File: src/rtl/ltssm_detect_pkg.sv
// Shared definitions for the LTSSM Detect controller: state encodings,
// the fast-simulation timeout constant and the failure-counter width.
// The fast timeout applies when LTSSM_DETECT_FAST_SIM_EN is defined.
package ltssm_detect_pkg;

  typedef enum logic [2:0] {
    DET_IDLE     = 3'd0,
    DET_QUIET    = 3'd1,
    DET_ACT_REQ  = 3'd2,
    DET_ACT_WAIT = 3'd3,
    DET_ACT_EVAL = 3'd4,
    DET_RETRY    = 3'd5,
    DET_DONE     = 3'd6
  } det_state_e;

  localparam int FAST_SIM_CYCLES = 64;
  localparam int FAIL_W          = 8;

  // Increment that sticks at all-ones instead of wrapping.
  function automatic logic [FAIL_W-1:0] sat_inc(input logic [FAIL_W-1:0] v);
    return (&v) ? v : v + FAIL_W'(1);
  endfunction

endpackage

File: src/rtl/ltssm_detect_timer.sv
// Loadable down-counter that stops at zero and flags it. One instance is
// shared by the quiet, retry and acknowledge timeouts.
module ltssm_detect_timer #(
  parameter int CNT_W = 16
) (
  input  logic             clk,
  input  logic             rst_n,
  input  logic             load_i,
  input  logic [CNT_W-1:0] load_val_i,
  output logic             zero_o
);

  logic [CNT_W-1:0] cnt_q, cnt_d;

  // Load has priority; otherwise count down and hold at zero.
  always_comb begin
    cnt_d = cnt_q;
    if (load_i)
      cnt_d = load_val_i;
    else if (cnt_q != '0)
      cnt_d = cnt_q - CNT_W'(1);
  end

  // Counter register.
  always_ff @(posedge clk or negedge rst_n) begin
    if (!rst_n) cnt_q <= '0;
    else        cnt_q <= cnt_d;
  end

  assign zero_o = (cnt_q == '0);

endmodule

File: src/rtl/ltssm_detect.sv
// LTSSM Detect sub-state controller: Detect.Quiet / Detect.Active sequencing
// with a two-pass confirmation for partial lane sets. Defining
// LTSSM_DETECT_FAST_SIM_EN shortens the quiet and retry waits to a constant.
module ltssm_detect
  import ltssm_detect_pkg::*;
#(
  parameter int WIDTH        = 4,
  parameter int QUIET_CYCLES = 12000,
  parameter int RETRY_CYCLES = 12000,
  parameter int ACK_TIMEOUT  = 2048,
  parameter int CNT_W        = 16
) (
  input  logic              clk,
  input  logic              rst,
  input  logic              det_en,
  input  logic [WIDTH-1:0]  ei_exit,
  output logic              rx_det_req,
  input  logic              rx_det_ack,
  input  logic [WIDTH-1:0]  rx_det_vld,
  output logic [WIDTH-1:0]  det_lane_mask,
  output logic              det_done,
  output logic [2:0]        det_state,
  output logic [FAIL_W-1:0] det_fail_cnt
);

`ifdef LTSSM_DETECT_FAST_SIM_EN
  localparam logic [CNT_W-1:0] QUIET_LOAD = CNT_W'(FAST_SIM_CYCLES - 1);
  localparam logic [CNT_W-1:0] RETRY_LOAD = CNT_W'(FAST_SIM_CYCLES - 1);
`else
  localparam logic [CNT_W-1:0] QUIET_LOAD = CNT_W'(QUIET_CYCLES - 1);
  localparam logic [CNT_W-1:0] RETRY_LOAD = CNT_W'(RETRY_CYCLES - 1);
`endif
  localparam logic [CNT_W-1:0] ACK_LOAD = CNT_W'(ACK_TIMEOUT - 1);

  det_state_e        state_q;
  logic              req_q, done_q, ack_q, second_q;
  logic [WIDTH-1:0]  mask_q, res_q, first_q;
  logic [FAIL_W-1:0] fail_q;

  logic              tmr_load, tmr_zero;
  logic [CNT_W-1:0]  tmr_val;
  logic              ack_fall, eval_pass, eval_retry;

  assign ack_fall   = ack_q & ~rx_det_ack;
  // All lanes present, or a partial set confirmed identically on the second pass.
  assign eval_pass  = (&res_q) | (second_q & (res_q != '0) & (res_q == first_q));
  assign eval_retry = ~(&res_q) & (res_q != '0) & ~second_q;

  ltssm_detect_timer #(.CNT_W(CNT_W)) u_timer (
    .clk       (clk),
    .rst_n     (rst),
    .load_i    (tmr_load),
    .load_val_i(tmr_val),
    .zero_o    (tmr_zero)
  );

  // Timer reload on every transition that starts a new timed wait.
  always_comb begin
    tmr_load = 1'b0;
    tmr_val  = QUIET_LOAD;
    if (det_en) begin
      case (state_q)
        DET_IDLE:     tmr_load = 1'b1;
        DET_QUIET:    if (tmr_zero || |ei_exit) begin tmr_load = 1'b1; tmr_val = ACK_LOAD; end
        DET_ACT_REQ:  if (!rx_det_ack && tmr_zero) tmr_load = 1'b1;
        DET_ACT_WAIT: if (!ack_fall && tmr_zero) tmr_load = 1'b1;
        DET_ACT_EVAL: begin
          if (eval_retry) begin tmr_load = 1'b1; tmr_val = RETRY_LOAD; end
          else if (!eval_pass) tmr_load = 1'b1;
        end
        DET_RETRY:    if (tmr_zero) begin tmr_load = 1'b1; tmr_val = ACK_LOAD; end
        default:      ;
      endcase
    end
  end

  // Detect state machine with registered outputs.
  always_ff @(posedge clk or negedge rst) begin
    if (!rst) begin
      state_q  <= DET_IDLE;
      req_q    <= 1'b0;
      done_q   <= 1'b0;
      ack_q    <= 1'b0;
      second_q <= 1'b0;
      mask_q   <= '0;
      res_q    <= '0;
      first_q  <= '0;
      fail_q   <= '0;
    end else begin
      ack_q  <= rx_det_ack;
      done_q <= 1'b0;
      if (!det_en) begin
        state_q  <= DET_IDLE;
        req_q    <= 1'b0;
        second_q <= 1'b0;
      end else begin
        case (state_q)
          DET_IDLE: state_q <= DET_QUIET;
          DET_QUIET: begin
            if (tmr_zero || |ei_exit) begin
              state_q <= DET_ACT_REQ;
              req_q   <= 1'b1;
            end
          end
          DET_ACT_REQ: begin
            if (rx_det_ack) begin
              state_q <= DET_ACT_WAIT;
              req_q   <= 1'b0;
            end else if (tmr_zero) begin
              state_q  <= DET_QUIET;
              req_q    <= 1'b0;
              second_q <= 1'b0;
              fail_q   <= sat_inc(fail_q);
            end
          end
          DET_ACT_WAIT: begin
            if (ack_fall) begin
              res_q   <= rx_det_vld;
              state_q <= DET_ACT_EVAL;
            end else if (tmr_zero) begin
              state_q  <= DET_QUIET;
              second_q <= 1'b0;
              fail_q   <= sat_inc(fail_q);
            end
          end
          DET_ACT_EVAL: begin
            if (eval_pass) begin
              state_q  <= DET_DONE;
              mask_q   <= res_q;
              done_q   <= 1'b1;
              second_q <= 1'b0;
            end else if (eval_retry) begin
              first_q <= res_q;
              state_q <= DET_RETRY;
            end else begin
              state_q  <= DET_QUIET;
              second_q <= 1'b0;
              fail_q   <= sat_inc(fail_q);
            end
          end
          DET_RETRY: begin
            if (tmr_zero) begin
              state_q  <= DET_ACT_REQ;
              req_q    <= 1'b1;
              second_q <= 1'b1;
            end
          end
          default: state_q <= DET_IDLE;
        endcase
      end
    end
  end

  assign rx_det_req    = req_q;
  assign det_done      = done_q;
  assign det_lane_mask = mask_q;
  assign det_state     = state_q;
  assign det_fail_cnt  = fail_q;

endmodule

File: config.mk
export PLATFORM = ihp-sg13g2
export DESIGN_NAME = ltssm_detect
export DESIGN_NICKNAME = d
export VERILOG_FILES = /design/src/rtl/ltssm_detect_pkg.sv /design/src/rtl/ltssm_detect_timer.sv /design/src/rtl/ltssm_detect.sv
export SDC_FILE = /design/constraint.sdc
export NUM_CORES = 1
export LEC_CHECK = 0
export ABC_AREA = 1
export BUFFER_PORTS_ARGS = -buffer_cell sg13g2_buf_2
export CAP_MARGIN = 20
export CORE_MARGIN = 30
export CORE_UTILIZATION = 63
export CTS_CLUSTER_SIZE = 8
export DETAILED_ROUTE_END_ITERATION = 6
export GPL_ROUTABILITY_DRIVEN = 0
export GPL_TIMING_DRIVEN = 0
export HOLD_SLACK_MARGIN = 0.05
export PLACE_DENSITY = 0.85
export RECOVER_POWER = 25
export SYNTH_ARGS = -nofsm -noshare
export SYNTH_HDL_FRONTEND = slang
export SYNTH_HIERARCHICAL = 1
export SYNTH_SLANG_ARGS = --single-unit
File: constraint.sdc
create_clock -name clk -period 5.7 [get_ports clk]
set_clock_uncertainty 0.05 [all_clocks]
set_input_delay 0.57 -clock clk [delete_from_list [all_inputs] [get_ports clk]]
set_output_delay 0.57 -clock clk [all_outputs]
set_load 0.005 [all_outputs]
==> flow_summary.json, run 1 <==
{
  "status": "finished, final reports clean",
  "drc": 0,
  "drv_fanout": 0,
  "pwr-share-seq": 0.619,
  "path_clk_slew_ps": 50,
  "drt_iter0_markers": 150,
  "hold_viol_final": 0,
  "ys.warnings.count": 4,
  "seq_area_sq_mm": 0.00211,
  "synth_comb_area_leader": "simple AND/OR/NAND/NOR gates",
  "grt_antenna_before_repair": 0,
  "synth_top_area_share": 0.482,
  "area_growth_syn_to_layout_pct": 13.1,
  "grt_pass1_wl_um": 12500,
  "synth_cells": 307,
  "p_leak_nw": 124,
  "slowest_stage": "dfrbpq_1",
  "ys_ff_latch": 43,
  "path_cells": "nor2_2 > nand3_1 > nor3_2 > nand3_1 > nor3_2 > nand3_1 > nor3_2 > nand2_2 > inv_1 > inv_1 > nand3_1 > nand3_1 > o21ai_1 > nor3_1 > a21oi_1 > buf_2 > inv_1 > buf_1 > buf_1 > buf_1 > o21ai_1 > a21oi_1",
  "min_period_over_period": 0.505,
  "synth_common_cells": "nand2_1, dfrbpq_1, inv_1",
  "ctsResizeCount": 0,
  "die_w_um": 143,
  "power.share.clock": 0.142,
  "fin_setup_tns_ps": 0,
  "nWellTaps": 0,
  "end_kind": "register",
  "synthMuxAreaShare": 0,
  "drive_gt1_frac": 0.153,
  "cts.sinks": 43,
  "crit_buf_inv": 7,
  "synth_compound_area_frac": 0.123,
  "first_pass_iters": 4,
  "ir_drop_mv": 1.54,
  "row_count": 21,
  "cp-start-kind": "register",
  "worst_hold_slack_ps": 243,
  "vias": 2080,
  "yosysTopAreaCell": "dfrbpq_1",
  "worst-path-max-fanout": 8,
  "synthSimpleGateAreaFrac": 0.290,
  "multi_input_area_sq_mm": 0.00195,
  "fp.dieH_um": 143,
  "setup-violations-final": 0,
  "synth_ff_type": "dfrbpq_1",
  "critPathTopFamily": "simple AND/OR/NAND/NOR gates",
  "power.switching_mw": 0.232,
  "syn_area_per_cell_sq_um": 14.2,
  "grt_pass1_vias": 2104,
  "dieArea_sq_mm": 0.0205,
  "cts_tree": "done",
  "cp.arrival_ps": 2940,
  "finalMaxSlewViolations": 0,
  "crit_path_frequent_cell": "nand3_1",
  "initial_core_util": 0.667,
  "io_pins": 29,
  "crit_type": "reg -> reg",
  "synth_xor_xnor_area_share": 0.0332,
  "grt_use_total": 0.0544,
  "wl_per_cell_um": 20.5,
  "hpwlAfterDp_um": 6030,
  "postRouteWirelength_um": 7640,
  "synth.cell_area_sq_mm": 0.00437,
  "clk_latency_ps": 230,
  "cts_made_buffers": 9,
  "yosysUniqueCellTypes": 27,
  "postCtsHoldBufs": 0,
  "power.density_mw_per_mm2": 183,
  "reg2reg_slack_ps": 2820,
  "grt-ovfl-total": 0,
  "cts_root_buf": "buf_4",
  "h-tree-depth": 3,
  "synthTopCellsByArea": "dfrbpq_1, nand2_1, a21oi_1",
  "critical_path.max_stage_delay_ps": 200,
  "tightest_slew_ps": 250,
  "cp_data_required_time_ps": 5760,
  "grt_max_degree": 9,
  "layout_min_cycle_time_ps": 2880,
  "drv_cap": 0,
  "p_sw_frac": 0.257,
  "hold_path.class": "reg -> reg",
  "yosysMostFrequentCell": "nand2_1",
  "grt_setup_unrepaired": "no",
  "antenna_left": 0,
  "finalNetCount": 381,
  "ys_seq_area_frac": 0.482,
  "port_buffers": 27,
  "coreArea_sq_mm": 0.00655,
  "fillers": 309,
  "fmax_mhz": 347,
  "diodes": 0,
  "cts_post_setup_buffers_inserted": 0,
  "slew_headroom": 0.900,
  "via_per_inst": 5.59,
  "internal_power_mw": 0.671,
  "cts_buffer_depth": 2,
  "p_comb_frac": 0.239
}
## cell families after synthesis
group,count (synthesis)
AND/OR/NAND/NOR,150
other,2
XOR/XNOR,10
buffers and inverters,46
flip-flops,43
AO/OA/AOI/OAI,56
## cell type report
type / count / share of cell area
Inverter: 40 / 0.0481
Sequential cell: 43 / 0.426
Timing Repair Buffer: 41 / 0.0694
Tie cell: 12 / 0.0176
Multi-Input combinational cell: 216 / 0.394
Clock inverter: 5 / 0.00551
Clock buffer: 9 / 0.0264
Buffer: 6 / 0.0128
## final timing paths
check | startpoint | endpoint | cells past startpoint
worst max-delay path | u_timer/cnt_q[0] | u_timer/cnt_q[6] | 22
worst max register to register | u_timer/cnt_q[0] | u_timer/cnt_q[6] | 22
max in group asynchronous | rst | u_timer/cnt_q[7] | 3
min in group asynchronous | rst | second_q | 2
worst min register to register | rx_det_req | rx_det_req | 2
worst min-delay path | rx_det_req | rx_det_req | 2
## routing by layer
metal	up-vias	part of all wire	wire (um)	track usage
Metal1	1151	-	-	-
Metal5	-	0	0	0
Metal4	0	0.023	176	0
Metal3	44	0.40	3040	0.0813
Metal2	885	0.58	4430	0.143
## power groups by stage
| stage | clock network (mW) | registers [mW] | logic (mW) |
|---|---|---|---|
| floorplan | 0 | 0.558 | 0.154 |
| global placement | 0 | 0.561 | 0.202 |
| detailed placement | 0 | 0.565 | 0.215 |
| CTS | 0.132 | 0.559 | 0.218 |
| global route | 0.142 | 0.567 | 0.249 |
| finish | 0.128 | 0.560 | 0.216 |
## registers in the layout, indices dropped and copies added (netlist names), 3 cells and up
name	cells
det_lane_mask	4
det_fail_cnt	8
first_q	4
det_state	3
res_q	4
u_timer/cnt_q	16
## worst reg2reg max path, delay by kind of cell, from the launching register on
kind	cells	stage delay [ps]
flip-flops	1	200
buffers and inverters	7	850
AND/OR/NAND/NOR	11	1330
AO/OA/AOI/OAI	4	330
## cell usage in the layout (no fill, tap or decap), types with 5 or more instances in the layout
cell type and n:
nor2b_1 5, dfrbpq_1 43, nand2_1 55, a21oi_1 34
nor3_1 11, tiehi 9, buf_4 9, inv_1 40
xnor2_1 7, buf_1 19, o21ai_1 16, buf_2 27
nand3_1 23, nor2_1 31
## through the flow
step                      instances  utilization  instance area [sq um]  setup WS, ps  total power, mW
after global routing            372        0.754                   4940          2490            0.958
final                           372        0.754                   4940          2820            0.904
after global placement          344        0.715                   4690          3090            0.763
after CTS                       372        0.755                   4950          2830            0.909
after detailed placement        358        0.731                   4790          2850            0.780
after floorplan                 317            -                   4440          3520            0.712
No activity file was read; power rests on OpenSTA's default activity.
==> inputs of run 2 (changes only) <==
- ABC_AREA: 1 -> 0
- CORE_UTILIZATION: 63 -> 58
- PLACE_DENSITY: 0.85 -> 0.79
- clock period: 5.7 -> 3 ns (I/O delays scaled with it)
==> run 2 against run 1 <==
  * Clock-buffer cell count unchanged
  * Largest power group unchanged
  * Routed wire length grew 6.4%
  * Non-clock buffer count grew 8
  * Register-to-register slack got worse by 2400 ps
  * Setup slack worse by 2400 ps
  * Hold slack got worse by 59 ps
  * First-iteration DRC count fell by 15%
  * Global-route usage fell by 0.22 points
  * Sequential cell count stayed put
  * Sequential share of layout area about the same
  * Power grew 63%
==> flow_summary.json, run 2 <==
{
  "multi_input_area_sq_mm": 0.00204,
  "critPathTopFamily": "simple AND/OR/NAND/NOR gates",
  "ys_seq_area_frac": 0.485,
  "grt_antenna_before_repair": 0,
  "path_cells": "nor4_2 > buf_1 > nand3_1 > nor2_1 > inv_1 > and2_1 > inv_1 > a22oi_1 > a21oi_1 > buf_1 > buf_1 > buf_1 > nor3_1 > nor4_1",
  "min_period_over_period": 0.860,
  "nWellTaps": 0,
  "fmax_mhz": 388,
  "cp.depth": 14,
  "synth_ff_type": "dfrbpq_1",
  "fin_setup_tns_ps": 0,
  "end_kind": "register",
  "row_count": 22,
  "drv_cap": 0,
  "final_cell_mix": "dfrbpq_1, buf_1, buf_2",
  "tightest_slew_ps": 366,
  "finalNetCount": 341,
  "synth_top_area_share": 0.485,
  "via_per_inst": 6.38,
  "wl_metal2_um": 4620,
  "cp-start-kind": "register",
  "wl_per_cell_um": 24.5,
  "seq_area_sq_mm": 0.00211,
  "rr_endpoint": "u_timer/cnt_q[12]",
  "first_pass_iters": 5,
  "diodes": 0,
  "cts_root_buf": "buf_4",
  "layout.cells.non_filler": 332,
  "cp.arrival_ps": 2610,
  "final_common_cell": "dfrbpq_1",
  "cp_data_required_time_ps": 3030,
  "cts_post_setup_buffers_inserted": 0,
  "postRouteWirelength_um": 8130,
  "crit_type": "reg -> reg",
  "yosysTopAreaCell": "dfrbpq_1",
  "worst-path-max-fanout": 8,
  "synthTopCellsByArea": "dfrbpq_1, mux2_1, nor4_1",
  "slew_headroom": 0.854,
  "crit_start": "u_timer/cnt_q[0]",
  "top_layer_used": "Metal4",
  "antenna_left": 0,
  "syn_area_per_cell_sq_um": 16.5,
  "initial_core_util": 0.608,
  "grt_pass1_vias": 2068,
  "postCtsHoldBufs": 0,
  "largest_reg_flops": 16,
  "regMostFlops": "u_timer/cnt_q",
  "h-tree-depth": 3,
  "critical_path.max_stage_delay_ps": 320,
  "drc": 0,
  "place_inst": 318,
  "io_pins": 29,
  "rr_worst_depth": 14,
  "coreArea_sq_mm": 0.00715,
  "cts_buffer_depth": 2,
  "port_buffers": 27,
  "power.density_mw_per_mm2": 299,
  "ir_drop_mv": 4.15,
  "ctsResizeCount": 0,
  "setup-violations-final": 0,
  "synth_common_cells": "dfrbpq_1, nand2_1, o21ai_1",
  "layout_min_cycle_time_ps": 2580,
  "area_growth_syn_to_layout_pct": 13.9,
  "yosysMostFrequentCell": "dfrbpq_1",
  "clk_latency_ps": 230,
  "grt_setup_unrepaired": "no",
  "reg2reg_slack_ps": 420,
  "synth.cell_area_sq_mm": 0.00434,
  "cts_made_buffers": 9,
  "status": "finished, final reports clean",
  "hold_path.class": "in -> reg",
  "crit_buf_inv": 6,
  "p_leak_nw": 162,
  "grt_use_total": 0.0523,
  "path_clk_slew_ps": 50,
  "fillers": 344,
  "r2r-start": "u_timer/cnt_q[0]",
  "cts.sinks": 43,
  "grt-ovfl-total": 0,
  "synth_cells": 263,
  "crit_path_frequent_cell": "buf_1",
  "dieArea_sq_mm": 0.0215,
  "worst_hold_slack_ps": 185,
  "finalMaxSlewViolations": 0,
  "drive_gt1_frac": 0.127,
  "yosysUniqueCellTypes": 34,
  "slowest_stage": "nor2_1",
  "hpwlAfterDp_um": 6210,
  "ys_ff_latch": 43,
  "fp.dieH_um": 147,
  "wl_metal3_um": 3270,
  "drv_fanout": 0,
  "endpoint": "u_timer/cnt_q[12]",
  "die_w_um": 147,
  "grt_max_degree": 9,
  "grt_pass1_wl_um": 12800,
  "drt_iter0_markers": 127,
  "ys.warnings.count": 4,
  "metal4WireLength_um": 250,
  "cts_tree": "done",
  "vias": 2118,
  "hold_viol_final": 0
}
-- run 2: cell types whose count changed after synthesis, moves of 5 or more --
cell     previous run  this run
nor2_1             31        18
nand2_1            55        23
o21ai_1            16        21
a21oi_1            34        12
mux2_1              0        12
nand3_1            23        10
buf_1               3         8
nor4_1              0        19
inv_1              35        16
-- run 2: how the worst min path moves through the flow --
stage	from	endpoint	slack [ps]	depth (start not counted)
2_1_floorplan	det_fail_cnt[3]	det_fail_cnt[3]	220	1
3_3_place_gp	det_fail_cnt[5]	det_fail_cnt[5]	220	1
3_5_place_dp	det_fail_cnt[5]	det_fail_cnt[5]	230	1
4_1_cts	rx_det_ack	ack_q	150	1
5_1_grt	det_en	rx_det_req	170	3
6_report	det_en	rx_det_req	180	3
-- run 2: cell families (layout without fill, tap and decap cells) --
family | count (synthesis) | count (layout) | share of synthesized area
AO/OA/AOI/OAI | 46 | 46 | 0.107
XOR/XNOR | 12 | 12 | 0.0401
buffers and inverters | 26 | 85 | 0.0422
flip-flops | 43 | 43 | 0.485
multiplexers | 14 | 14 | 0.0593
other | 2 | 12 | 0.00334
AND/OR/NAND/NOR | 120 | 120 | 0.263
-- run 2: metal layers --
metal / up-vias / track usage
Metal5: - / 0
Metal4: 0 / 0.00251
Metal3: 58 / 0.0752
Metal2: 956 / 0.139
Metal1: 1104 / -
-- run 2: where the power goes --
group	switching, mW	internal [mW]
logic	0.132	0.113
registers	0.0801	0.905
clock network	0.132	0.115
total	0.344	1.13
-- run 2: area by class of cell --
cell class                      instances  area share
Clock buffer                            9      0.0264
Clock inverter                          5     0.00550
Sequential cell                        43       0.426
Multi-Input combinational cell        192       0.412
Timing Repair Buffer                   45      0.0756
Buffer                                 10      0.0194
Inverter                               16      0.0176
Tie cell                               12      0.0176
-- run 2: worst register-to-register path: stages (launching register included) --
cell	delay, ps
dfrbpq_1	240
nor4_2	200
buf_1	200
nand3_1	190
nor2_1	320
inv_1	150
and2_1	120
inv_1	40
a22oi_1	60
a21oi_1	120
buf_1	170
buf_1	130
buf_1	190
nor3_1	80
nor4_1	160
-- run 2: through the flow --
stage          utilization  area [sq um]  power (mW)  worst slack [ps]
2_1_floorplan            -          4410        1.14              1050
3_3_place_gp         0.652          4660        1.21               548
3_5_place_dp         0.670          4790        1.23               556
4_1_cts              0.692          4950        1.48               487
5_1_grt              0.692          4950        1.53               241
6_report             0.692          4950        1.48               421
==> inputs of run 3 (changes only) <==
- RECOVER_POWER: 25 -> not set
==> run 3 against run 2 <==
  * Sequential power hardly changed
  * Power hardly changed
  * Critical endpoint unchanged
  * Critical path type unchanged
  * Largest power group unchanged
  * Combinational power barely moved
  * Fmax fell by 0.11%
  * Non-clock buffer count unchanged
  * Clock power about the same
  * Sequential cell count unchanged
==> flow_summary.json, run 3 (synthesis results as in run 2) <==
{
  "row_count": 22,
  "die_w_um": 147,
  "cp_data_required_time_ps": 3030,
  "nWellTaps": 0,
  "path_clk_slew_ps": 50,
  "dieArea_sq_mm": 0.0215,
  "diodes": 0,
  "place_area_sq_mm": 0.00479,
  "tightest_slew_ps": 375,
  "antenna_left": 0,
  "worst-path-max-fanout": 8,
  "slew_headroom": 0.851,
  "clk_latency_ps": 230,
  "hpwlAfterDp_um": 6210,
  "grt_use_total": 0.0523,
  "vias": 2146,
  "final_common_cell": "dfrbpq_1",
  "initial_core_util": 0.608,
  "grt_pass1_wl_um": 12800,
  "cts.sinks": 43,
  "drv_fanout": 0,
  "crit_buf_inv": 6,
  "ir_drop_mv": 4.15,
  "largest_reg_flops": 16,
  "use_metal3": 0.0752,
  "cts_tree": "done",
  "grt_max_degree": 9,
  "setup-violations-final": 0,
  "drv_cap": 0,
  "design_area_sq_mm": 0.00495,
  "cts_root_buf": "buf_4",
  "drt_iter0_markers": 115,
  "drc": 0,
  "regMostFlops": "u_timer/cnt_q",
  "path_cells": "nor4_2 > buf_1 > nand3_1 > nor2_1 > inv_1 > and2_1 > inv_1 > a22oi_1 > a21oi_1 > buf_1 > buf_1 > buf_1 > nor3_1 > nor4_1",
  "port_buffers": 27,
  "grt-ovfl-total": 0,
  "cts_post_setup_buffers_inserted": 0,
  "power.density_mw_per_mm2": 299,
  "grt_pass1_vias": 2068,
  "crit_type": "reg -> reg",
  "status": "finished, final reports clean",
  "fp.dieH_um": 147,
  "hold_path.class": "in -> reg",
  "final_cell_mix": "dfrbpq_1, buf_2, buf_1",
  "drive_gt1_frac": 0.130,
  "gr-usage-metal2": 0.139,
  "postRouteWirelength_um": 8170,
  "grt_antenna_before_repair": 0,
  "grt_setup_unrepaired": "no",
  "min_period_over_period": 0.861,
  "finalMaxSlewViolations": 0,
  "grt_use_metal4": 0.00251,
  "h-tree-depth": 3,
  "ctsResizeCount": 0,
  "critPathTopFamily": "simple AND/OR/NAND/NOR gates",
  "top_usage_layer": "Metal2",
  "critical_path.max_stage_delay_ps": 320,
  "cp-start-kind": "register",
  "io_pins": 29,
  "layout_min_cycle_time_ps": 2580,
  "crit_path_frequent_cell": "buf_1",
  "fin_setup_tns_ps": 0,
  "cts_made_buffers": 9,
  "cts_buffer_depth": 2,
  "fmax_mhz": 387,
  "via_per_inst": 6.46,
  "first_pass_iters": 5,
  "area_growth_syn_to_layout_pct": 14.0,
  "coreArea_sq_mm": 0.00715,
  "slowest_stage": "nor2_1",
  "p_leak_nw": 162,
  "hold_viol_final": 0,
  "finalNetCount": 341,
  "cp.arrival_ps": 2610,
  "postCtsHoldBufs": 0,
  "end_kind": "register",
  "wl_per_cell_um": 24.6
}
## run 3: changes by cell type in the layout (fill, tap and decap cells not counted)
cell | before | now
buf_1 | 27 | 26
buf_2 | 26 | 27
## run 3: per-layer routing
layer | vias up | wire [um]
Metal1 | 1103 | -
Metal2 | 978 | 4640
Metal3 | 63 | 3270
Metal4 | 2 | 249
Metal5 | - | 7
## run 3: worst paths after layout
kind	cells after the start	from	to	slack (ps)
max	14	u_timer/cnt_q[0]	u_timer/cnt_q[12]	420
min	1	rx_det_ack	ack_q	160
max reg2reg	14	u_timer/cnt_q[0]	u_timer/cnt_q[12]	420
min reg2reg	1	det_fail_cnt[3]	det_fail_cnt[3]	240
max in group asynchronous	4	rst	det_fail_cnt[4]	1930
min in group asynchronous	2	rst	u_timer/cnt_q[8]	410
## run 3: per-stage QoR
| step | cells | hold WS [ps] | util | power, mW | setup WS (ps) |
|---|---|---|---|---|---|
| after floorplan | 273 | 222 | - | 1.14 | 1050 |
| after global placement | 300 | 225 | 0.652 | 1.21 | 548 |
| after detailed placement | 318 | 231 | 0.670 | 1.23 | 556 |
| after CTS | 332 | 149 | 0.692 | 1.48 | 487 |
| after global routing | 332 | 140 | 0.692 | 1.53 | 241 |
| final | 332 | 161 | 0.692 | 1.48 | 418 |
## run 3: layout make-up
type,instances,area (sq um)
buffer,10,96.2
clock buffer,9,131
clock inverter,5,27.2
fill,345,2200
inverter,16,87.1
multi-input combinational,192,2040
sequential,43,2110
tie,12,87.1
timing repair buffer,45,376
## run 3: power breakdown
| part | internal [mW] | switching, mW |
|---|---|---|
| Clock | 0.115 | 0.132 |
| Sequential | 0.905 | 0.0799 |
| Combinational | 0.114 | 0.132 |
